==> src/rtl/flash_pkg.sv <==
// Shared encodings for the flash request scheduler.
// Command codes, FSM states and the flash address width.
package flash_pkg;

    localparam int ADDR_W = 24;

    typedef enum logic [1:0] {
        CMD_READ = 2'b00,
        CMD_PP   = 2'b01,
        CMD_SE   = 2'b10,
        CMD_BE   = 2'b11
    } cmd_e;

    typedef enum logic [2:0] {
        ST_IDLE,
        ST_ISSUE,
        ST_WAIT_ACK,
        ST_GAP,
        ST_DONE
    } state_e;

    function automatic logic is_single(input cmd_e c);
        return (c == CMD_SE) || (c == CMD_BE);
    endfunction

endpackage

==> src/rtl/flash_req_arb.sv <==
// Two-client round-robin scheduler in front of flash_ctrl.
// Splits READ/PP bursts into single-byte transactions.
module flash_req_arb
    import flash_pkg::*;
#(
    parameter int N     = 2,
    parameter int LEN_W = 8
) (
    input  logic                clk,
    input  logic                reset_n,
    input  logic [N-1:0]        cl_req,
    input  logic [2*N-1:0]      cl_cmd,
    input  logic [ADDR_W*N-1:0] cl_addr,
    input  logic [LEN_W*N-1:0]  cl_len,
    input  logic [8*N-1:0]      cl_wdata,
    output logic [N-1:0]        cl_wrd,
    output logic [N-1:0]        cl_rvalid,
    output logic [7:0]          cl_rdata,
    output logic [N-1:0]        cl_done,
    output logic                busy,
    output logic                rd_req,
    output logic                pp_req,
    output logic                se_req,
    output logic                be_req,
    output logic [ADDR_W-1:0]   rd_addr,
    output logic [ADDR_W-1:0]   wr_addr,
    output logic [ADDR_W-1:0]   se_addr,
    output logic [7:0]          data_into_flash,
    input  logic                flash_ack,
    input  logic [7:0]          rdata
);

    localparam logic [N-1:0] ONE = 1;

    state_e              state_q;
    cmd_e                cmd_q;
    logic                g_q;
    logic                ptr_q;
    logic [ADDR_W-1:0]   addr_q;
    logic [LEN_W-1:0]    cnt_q;

    logic                pick;
    cmd_e                pick_cmd;
    logic [ADDR_W-1:0]   pick_addr;
    logic [LEN_W-1:0]    pick_len;
    logic [7:0]          g_wdata;

    // The pointer names the preferred client; the other wins only if it is alone.
    assign pick      = cl_req[ptr_q] ? ptr_q : ~ptr_q;
    assign pick_cmd  = cmd_e'(pick ? cl_cmd[3:2] : cl_cmd[1:0]);
    assign pick_addr = pick ? cl_addr[ADDR_W +: ADDR_W] : cl_addr[0 +: ADDR_W];
    assign pick_len  = pick ? cl_len[LEN_W +: LEN_W] : cl_len[0 +: LEN_W];
    assign g_wdata   = g_q ? cl_wdata[15:8] : cl_wdata[7:0];

    assign rd_addr = addr_q;
    assign wr_addr = addr_q;
    assign se_addr = addr_q;

    always_ff @(posedge clk or negedge reset_n) begin
        if (!reset_n) begin
            state_q         <= ST_IDLE;
            cmd_q           <= CMD_READ;
            g_q             <= 1'b0;
            ptr_q           <= 1'b0;
            addr_q          <= '0;
            cnt_q           <= '0;
            cl_wrd          <= '0;
            cl_rvalid       <= '0;
            cl_rdata        <= '0;
            cl_done         <= '0;
            busy            <= 1'b0;
            rd_req          <= 1'b0;
            pp_req          <= 1'b0;
            se_req          <= 1'b0;
            be_req          <= 1'b0;
            data_into_flash <= '0;
        end else begin
            cl_wrd    <= '0;
            cl_rvalid <= '0;
            cl_done   <= '0;
            unique case (state_q)
                ST_IDLE: begin
                    if (|cl_req) begin
                        g_q     <= pick;
                        cmd_q   <= pick_cmd;
                        addr_q  <= pick_addr;
                        cnt_q   <= pick_len;
                        busy    <= 1'b1;
                        state_q <= ST_ISSUE;
                        if (pick_cmd == CMD_PP)
                            cl_wrd <= ONE << pick;
                    end
                end
                ST_ISSUE: begin
                    rd_req  <= (cmd_q == CMD_READ);
                    pp_req  <= (cmd_q == CMD_PP);
                    se_req  <= (cmd_q == CMD_SE);
                    be_req  <= (cmd_q == CMD_BE);
                    if (cmd_q == CMD_PP)
                        data_into_flash <= g_wdata;
                    state_q <= ST_WAIT_ACK;
                end
                ST_WAIT_ACK: begin
                    if (flash_ack) begin
                        rd_req <= 1'b0;
                        pp_req <= 1'b0;
                        se_req <= 1'b0;
                        be_req <= 1'b0;
                        if (cmd_q == CMD_READ) begin
                            cl_rdata       <= rdata;
                            cl_rvalid[g_q] <= 1'b1;
                        end
                        if (cnt_q == '0 || is_single(cmd_q)) begin
                            cl_done[g_q] <= 1'b1;
                            state_q      <= ST_DONE;
                        end else begin
                            cnt_q   <= cnt_q - 1'b1;
                            addr_q  <= addr_q + 1'b1;
                            state_q <= ST_GAP;
                        end
                    end
                end
                ST_GAP: begin
                    state_q <= ST_ISSUE;
                    if (cmd_q == CMD_PP)
                        cl_wrd <= ONE << g_q;
                end
                ST_DONE: begin
                    ptr_q   <= ~g_q;
                    busy    <= 1'b0;
                    state_q <= ST_IDLE;
                end
                default: state_q <= ST_IDLE;
            endcase
        end
    end

endmodule

==> config.mk <==
export PLATFORM = asap7
export DESIGN_NAME = flash_req_arb
export DESIGN_NICKNAME = d
export VERILOG_FILES = /design/src/rtl/flash_pkg.sv /design/src/rtl/flash_req_arb.sv
export SDC_FILE = /design/constraint.sdc
export NUM_CORES = 1
export LEC_CHECK = 0
export ABC_AREA = 1
export BUFFER_PORTS_ARGS = -buffer_cell BUFx2_ASAP7_75t_R
export CAP_MARGIN = 20
export CORE_MARGIN = 0.5
export CORE_UTILIZATION = 53
export CORNER = BC
export CTS_CLUSTER_DIAMETER = 40
export DETAILED_ROUTE_END_ITERATION = 8
export PLACE_DENSITY = 0.84
export SLEW_MARGIN = 10
export SYNTH_ARGS = -nofsm -noshare
export SYNTH_HDL_FRONTEND = slang
export SYNTH_SLANG_ARGS = --single-unit
==> constraint.sdc <==
# times in ps, capacitances in fF
create_clock -name clk -period 260 [get_ports clk]
set_clock_uncertainty 15 [all_clocks]
set_input_delay 26 -clock clk [delete_from_list [all_inputs] [get_ports clk]]
set_output_delay 26 -clock clk [all_outputs]
set_load 0.5 [all_outputs]
# == Word-level counts from Yosys, hierarchy flattened ==
# Index checks and enable logic that the tools add are counted.
# op_classes
bitwise_logic,2
reduce_logical,17
addsub,2
n_shift,2
mux,38
magnitude_cmp,3
eq_ne,11
# ops
operator,count
$mux W24,4
$pmux W24 S2,1
$mux W8,5
$add A24 B1 Y24 const B,1
$mux W2,10
$pmux W8 S2,1
$pmux W3 S4,1
$pmux W1 S2,5
$reduce_and A2 Y1,5
$mux W3,3
$logic_not A8 Y1,1
$sub A8 B1 Y8 const B,1
$eq A3 B2 Y1 const B,2
$mux W1,6
$ne A2 B2 Y1 const B,3
$reduce_bool A2 Y1,3
$eq A2 B1 Y1 const B,2
$eq A2 B2 Y1 const B,2
$lt A1 B2 Y1 const B,2
$pmux W2 S2,1
$reduce_and A4 Y1,1
$shl A1 B1 Y2 const A,2
$eq A3 B1 Y1 const B,1
$eq A3 B3 Y1 const B,1
9 further kinds,11
# totals
reg_bits,66
output_inout_bits,99
word_cells,91

# == Logic depth before layout (Yosys ltp) ==
# depth
ltp_word,8
mapped_depth,9
mapped_depth_nobuf,9

# == Worst setup path after synthesis ==
# Ideal clock, no wire load.
# synth_timing
path_kind,flip-flop to flip-flop
startpoint,register cnt_q[0]
endpoint,register addr_q[15] (netlist: rd_addr[15])
arrival_ps,183.3
path_buffers,1
setup_slack_ps,46.6
period_less_slack_ps,213.4
path_stages_with_launch,9
setup_time_ps,15.1
required_ps,229.9
cell_sequence,DFFASRHQNx1 -> NAND2x2 -> NOR2x2 -> AOI21x1 -> AOI21x1 -> INVx1 -> BUFx4f -> AOI21x1 -> AOI21x1
# synth_between
elab_chain_len,4
# synth_rtl
element,line_no,rtl
"start, declared",flash_req_arb.sv:40,logic [LEN_W-1:0] cnt_q;
"start signal, assigned",flash_req_arb.sv:87,cnt_q <= pick_len;
"start signal, assigned",flash_req_arb.sv:117,cnt_q <= cnt_q - 1'b1;
$logic_not A8 Y1,flash_req_arb.sv:113,if (cnt_q == '0 || is_single(cmd_q)) begin
$logic_or A1 B1 Y1,flash_req_arb.sv:113,
$ne A2 B2 Y1 (no line),n/a,
$reduce_and A4 Y1 (no line),n/a,
"end signal, assigned",flash_req_arb.sv:86,addr_q <= pick_addr;
"end signal, assigned",flash_req_arb.sv:118,addr_q <= addr_q + 1'b1;
"end, declared",flash_req_arb.sv:39,logic [ADDR_W-1:0] addr_q;
# Every way passes these cells.
# A chain may end at the register's enable or synchronous reset.

# == Worst setup path after layout ==
# layout_timing
startpoint,register state_q[1]
endpoint,register addr_q[16] (netlist: rd_addr[16])
# layout_between
elab_chain_len,3
word_cells_on_any_way,8
# layout_rtl
element,line_no,rtl
"start, declared",flash_req_arb.sv:35,state_e state_q;
"start signal, assigned",flash_req_arb.sv:61,state_q <= ST_IDLE;
"start signal, assigned",flash_req_arb.sv:89,state_q <= ST_ISSUE;
"start signal, assigned",flash_req_arb.sv:101,state_q <= ST_WAIT_ACK;
$eq A3 B2 Y1 or $logic_not A3 Y1 (tied branches),flash_req_arb.sv:81,unique case (state_q)
$ne A2 B2 Y1 (no line) or $reduce_bool A2 Y1 (tied branches),n/a,
$reduce_and A4 Y1 (no line),n/a,
# Several ways; a longest one is shown, not always the timed one.

==> impl_results.md <==
* Slowest-stage cell, CP: DFFASRHQNx1
* Slew margin rel. at 0.6710
* Insertion delay to the later sink of the worst-skew pair at 47 ps
* Hold crit path type: primary input to flip-flop
* Mean Syn Cell Area at 0.1210 um^2
* Setup violators final at 0
* First-pass GRT wire length at 2.828 mm
* Maxcap violations at 0
* Seq/Total Area, Yosys at 0.3396
* Peak Freq at 3978 MHz
* Netlist cell types at 34
* Async S/R FF share, synth at 1.000
* Final Cycle Share at 0.9669
* Clock sinks at 66
* IO Pins at 196
* CTS buffer count at 9
* DIE AREA at 163.6 um^2
* Avg WL per Cell at 1.709 um
* R2r setup slk at 9 ps
* Most common flop cell mapped by yosys: DFFASRHQNx1
* Post-DP HPWL at 1.256 mm
* Final-report hold violation count at 0
* Critical path fanouts, max at 23
* Unrepaired setup endpoints after global routing: no
* Reg area at 25.02 um^2
* Area Growth Syn to Fin at 34.47%
* Post-Syn Area at 73.67 um^2
* Gr ovfl total at 0
* CTS tree: done
* Crit. End Element: flip-flop
* Largest net degree at the start of global routing at 37
* Max layer used: M5
* Count of pins over their slew limit at 0
* Yosys top cell by area: DFFASRHQNx1
* YS warnings at 1
* Data arrival, critical path at 269 ps
* Total wire length at 1.752 mm
* Vias/cell at 6.383
* Gpl congestion at 0.5666
* Clock transition at path regs at 17 ps
* #FFs+latches synth at 66
* Max VDD drop at 10.87 mV
* Floorplan row count at 43
* Lkg Pwr at 48.82 nW
* Cells along the critical path: INVx1, AND3x1, BUFx4f, AOI21x1, INVx1, BUFx3, AOI21x1, AOI21x1
* Number of remaining DRC errors at 0
* Root Driver: BUFx4
* Post-place instance area at 88.75 um^2
* DR WL M4 at 226 um
* Post-layout util at 0.7282
* Total GRT Usage at 0.1324
* Top cell type's share of synthesized area at 0.3396
* CTS max path bufs at 2
* Post-route cell area at 99.07 um^2
* Total vias in the final route at 6543
* Initial Util at 0.5415
* DRT M2 WL at 557 um
* Most numerous cell on the critical path: AOI21x1
* Non-Filler Instances at 1025
* Status: completed
* Synth top cells by count: 88 x INVx1, 66 x DFFASRHQNx1, 62 x BUFx2
* Vias in the first global route at 6368
* # diodes at 0
* CP bufs+invs at 4
* Period minus WS final at 251.4 ps
* Placeable Area at 136.0 um^2
* Antenna-violating nets left at 0
* TritonRoute pass-1 iters at 4
* Multi-input combinational cell area at 38.27 um^2
* Power per cell area at 34120 nW/um^2
* Filler cell count at 704
* Postcts setup bufs at 0
* Post-Place Cells at 896
* M3 routed WL at 896 um
* CP Launch Type: flip-flop
* Setup TNS Final at 0 ps
* Slew @ Worst Pin at 105.3 ps
* Share of cells above drive strength 1 at 0.4398
* Initial DRC count at 54
* Htree depth at 3
* Crit path kind: flip-flop to flip-flop
* Port bufs at 195
* Die height at 12.79 um
* Worst EP required at 278 ps
* Top-count cell post-synth: INVx1
* Die width at 12.79 um
* Worst hold margin at 0.9498 ps
* Worst path max stage delay at 54 ps
* Top cells by area, synth: DFFASRHQNx1 34%, AOI21x1 9.7%, OAI21x1 9.3%, NOR2x1 7.0%, BUFx2 6.1%
* Synth Instances at 609
* Top cell family by delay on the critical path: buffers and inverters
* Fin nets at 1032
worst min-delay path: stages:
cell and delay (ps):
BUFx2 11, OAI21x1 8, AOI21x1 5, BUFx2 12, AOI21x1 6, AOI21x1 6
kinds of logic (layout without fill, tap and decap cells):
group / count (synthesis) / after routing / share of synthesized area
compound gates: 209 / 209 / 0.3119
xor+xnor: 4 / 4 / 0.008708
buf+inv: 169 / 434 / 0.1403
flops: 66 / 66 / 0.3396
other cells: 1 / 66 / 0.0005937
simple gates: 160 / 160 / 0.1989
layout make-up:
type                       count  share of cell area
multi-input combinational    373              0.3863
tap                           86             0.02531
timing repair buffer         326              0.2444
sequential                    66              0.2525
clock inverter                 2            0.001913
inverter                      93             0.04224
tie                           66             0.02914
clock buffer                  13             0.01810
through the flow:
stage          total power [W]  setup slack (ps)
2_1_floorplan         0.002557             46.57
3_3_place_gp          0.002842             16.46
5_1_grt               0.003508             2.144
4_1_cts               0.003361             7.771
6_report              0.003380             8.599
3_5_place_dp          0.002880             11.31
final timing paths:
check / cells after the start / startpoint / endpoint
max: 8 / state_q[1] / rd_addr[16]
min: 6 / cl_addr[47] / rd_addr[23]
max reg2reg: 8 / state_q[1] / rd_addr[16]
min reg2reg: 1 / be_req / be_req
max in group asynchronous: 4 / reset_n / rd_addr[2]
min in group asynchronous: 4 / reset_n / cl_rdata[6]
timing repair:
action                                  in CTS  in global routing
endpoints found under the hold margin       83                  3
hold buffers                               110                  4
endpoints found under the setup margin       0                 10
resized for setup                            0                  1
state kept, by name (all words and copies together) (netlist names), 2 cells and up:
register / count
cmd_q: 2
cnt_q: 8
data_into_flash: 8
state_q: 3
cl_done: 2
cl_rdata: 8
rd_addr: 24
cl_rvalid: 2
cl_wrd: 2
layout by cell type (no fill, tap or decap), types with 2 or more instances in the layout:
cell type / n
AND2x2: 26
AND3x1: 17
AND4x1: 2
AO21x1: 50
AO32x1: 2
AOI21x1: 61
AOI22x1: 8
BUFx12: 3
BUFx2: 309
BUFx3: 13
BUFx4: 9
BUFx6f: 3
DFFASRHQNx1: 66
INVx1: 88
INVx2: 4
INVx5: 2
NAND2x1: 36
NAND3x1: 4
NOR2x1: 59
NOR2x2: 3
OA21x2: 22
OA22x2: 2
OAI21x1: 59
OAI22x1: 3
OR2x2: 8
OR4x1: 2
TIEHIx1: 66
XOR2x2: 3
routing by layer:
layer	vias up	global-route usage
M1	2503	-
M2	3385	0.2872
M3	539	0.2817
M4	116	0.03941
M5	0	0.03708
M6	0	0
M7	-	0
where the power goes:
| part | internal, W | total (W) | switching (W) |
|---|---|---|---|
| combinational | 0.00103 | 0.00222 | 0.00119 |
| sequential | 0.000633 | 0.000836 | 0.000203 |
| clock | 0.000182 | 0.000327 | 0.000145 |
Note: power is estimated with default switching activity, not from simulation.
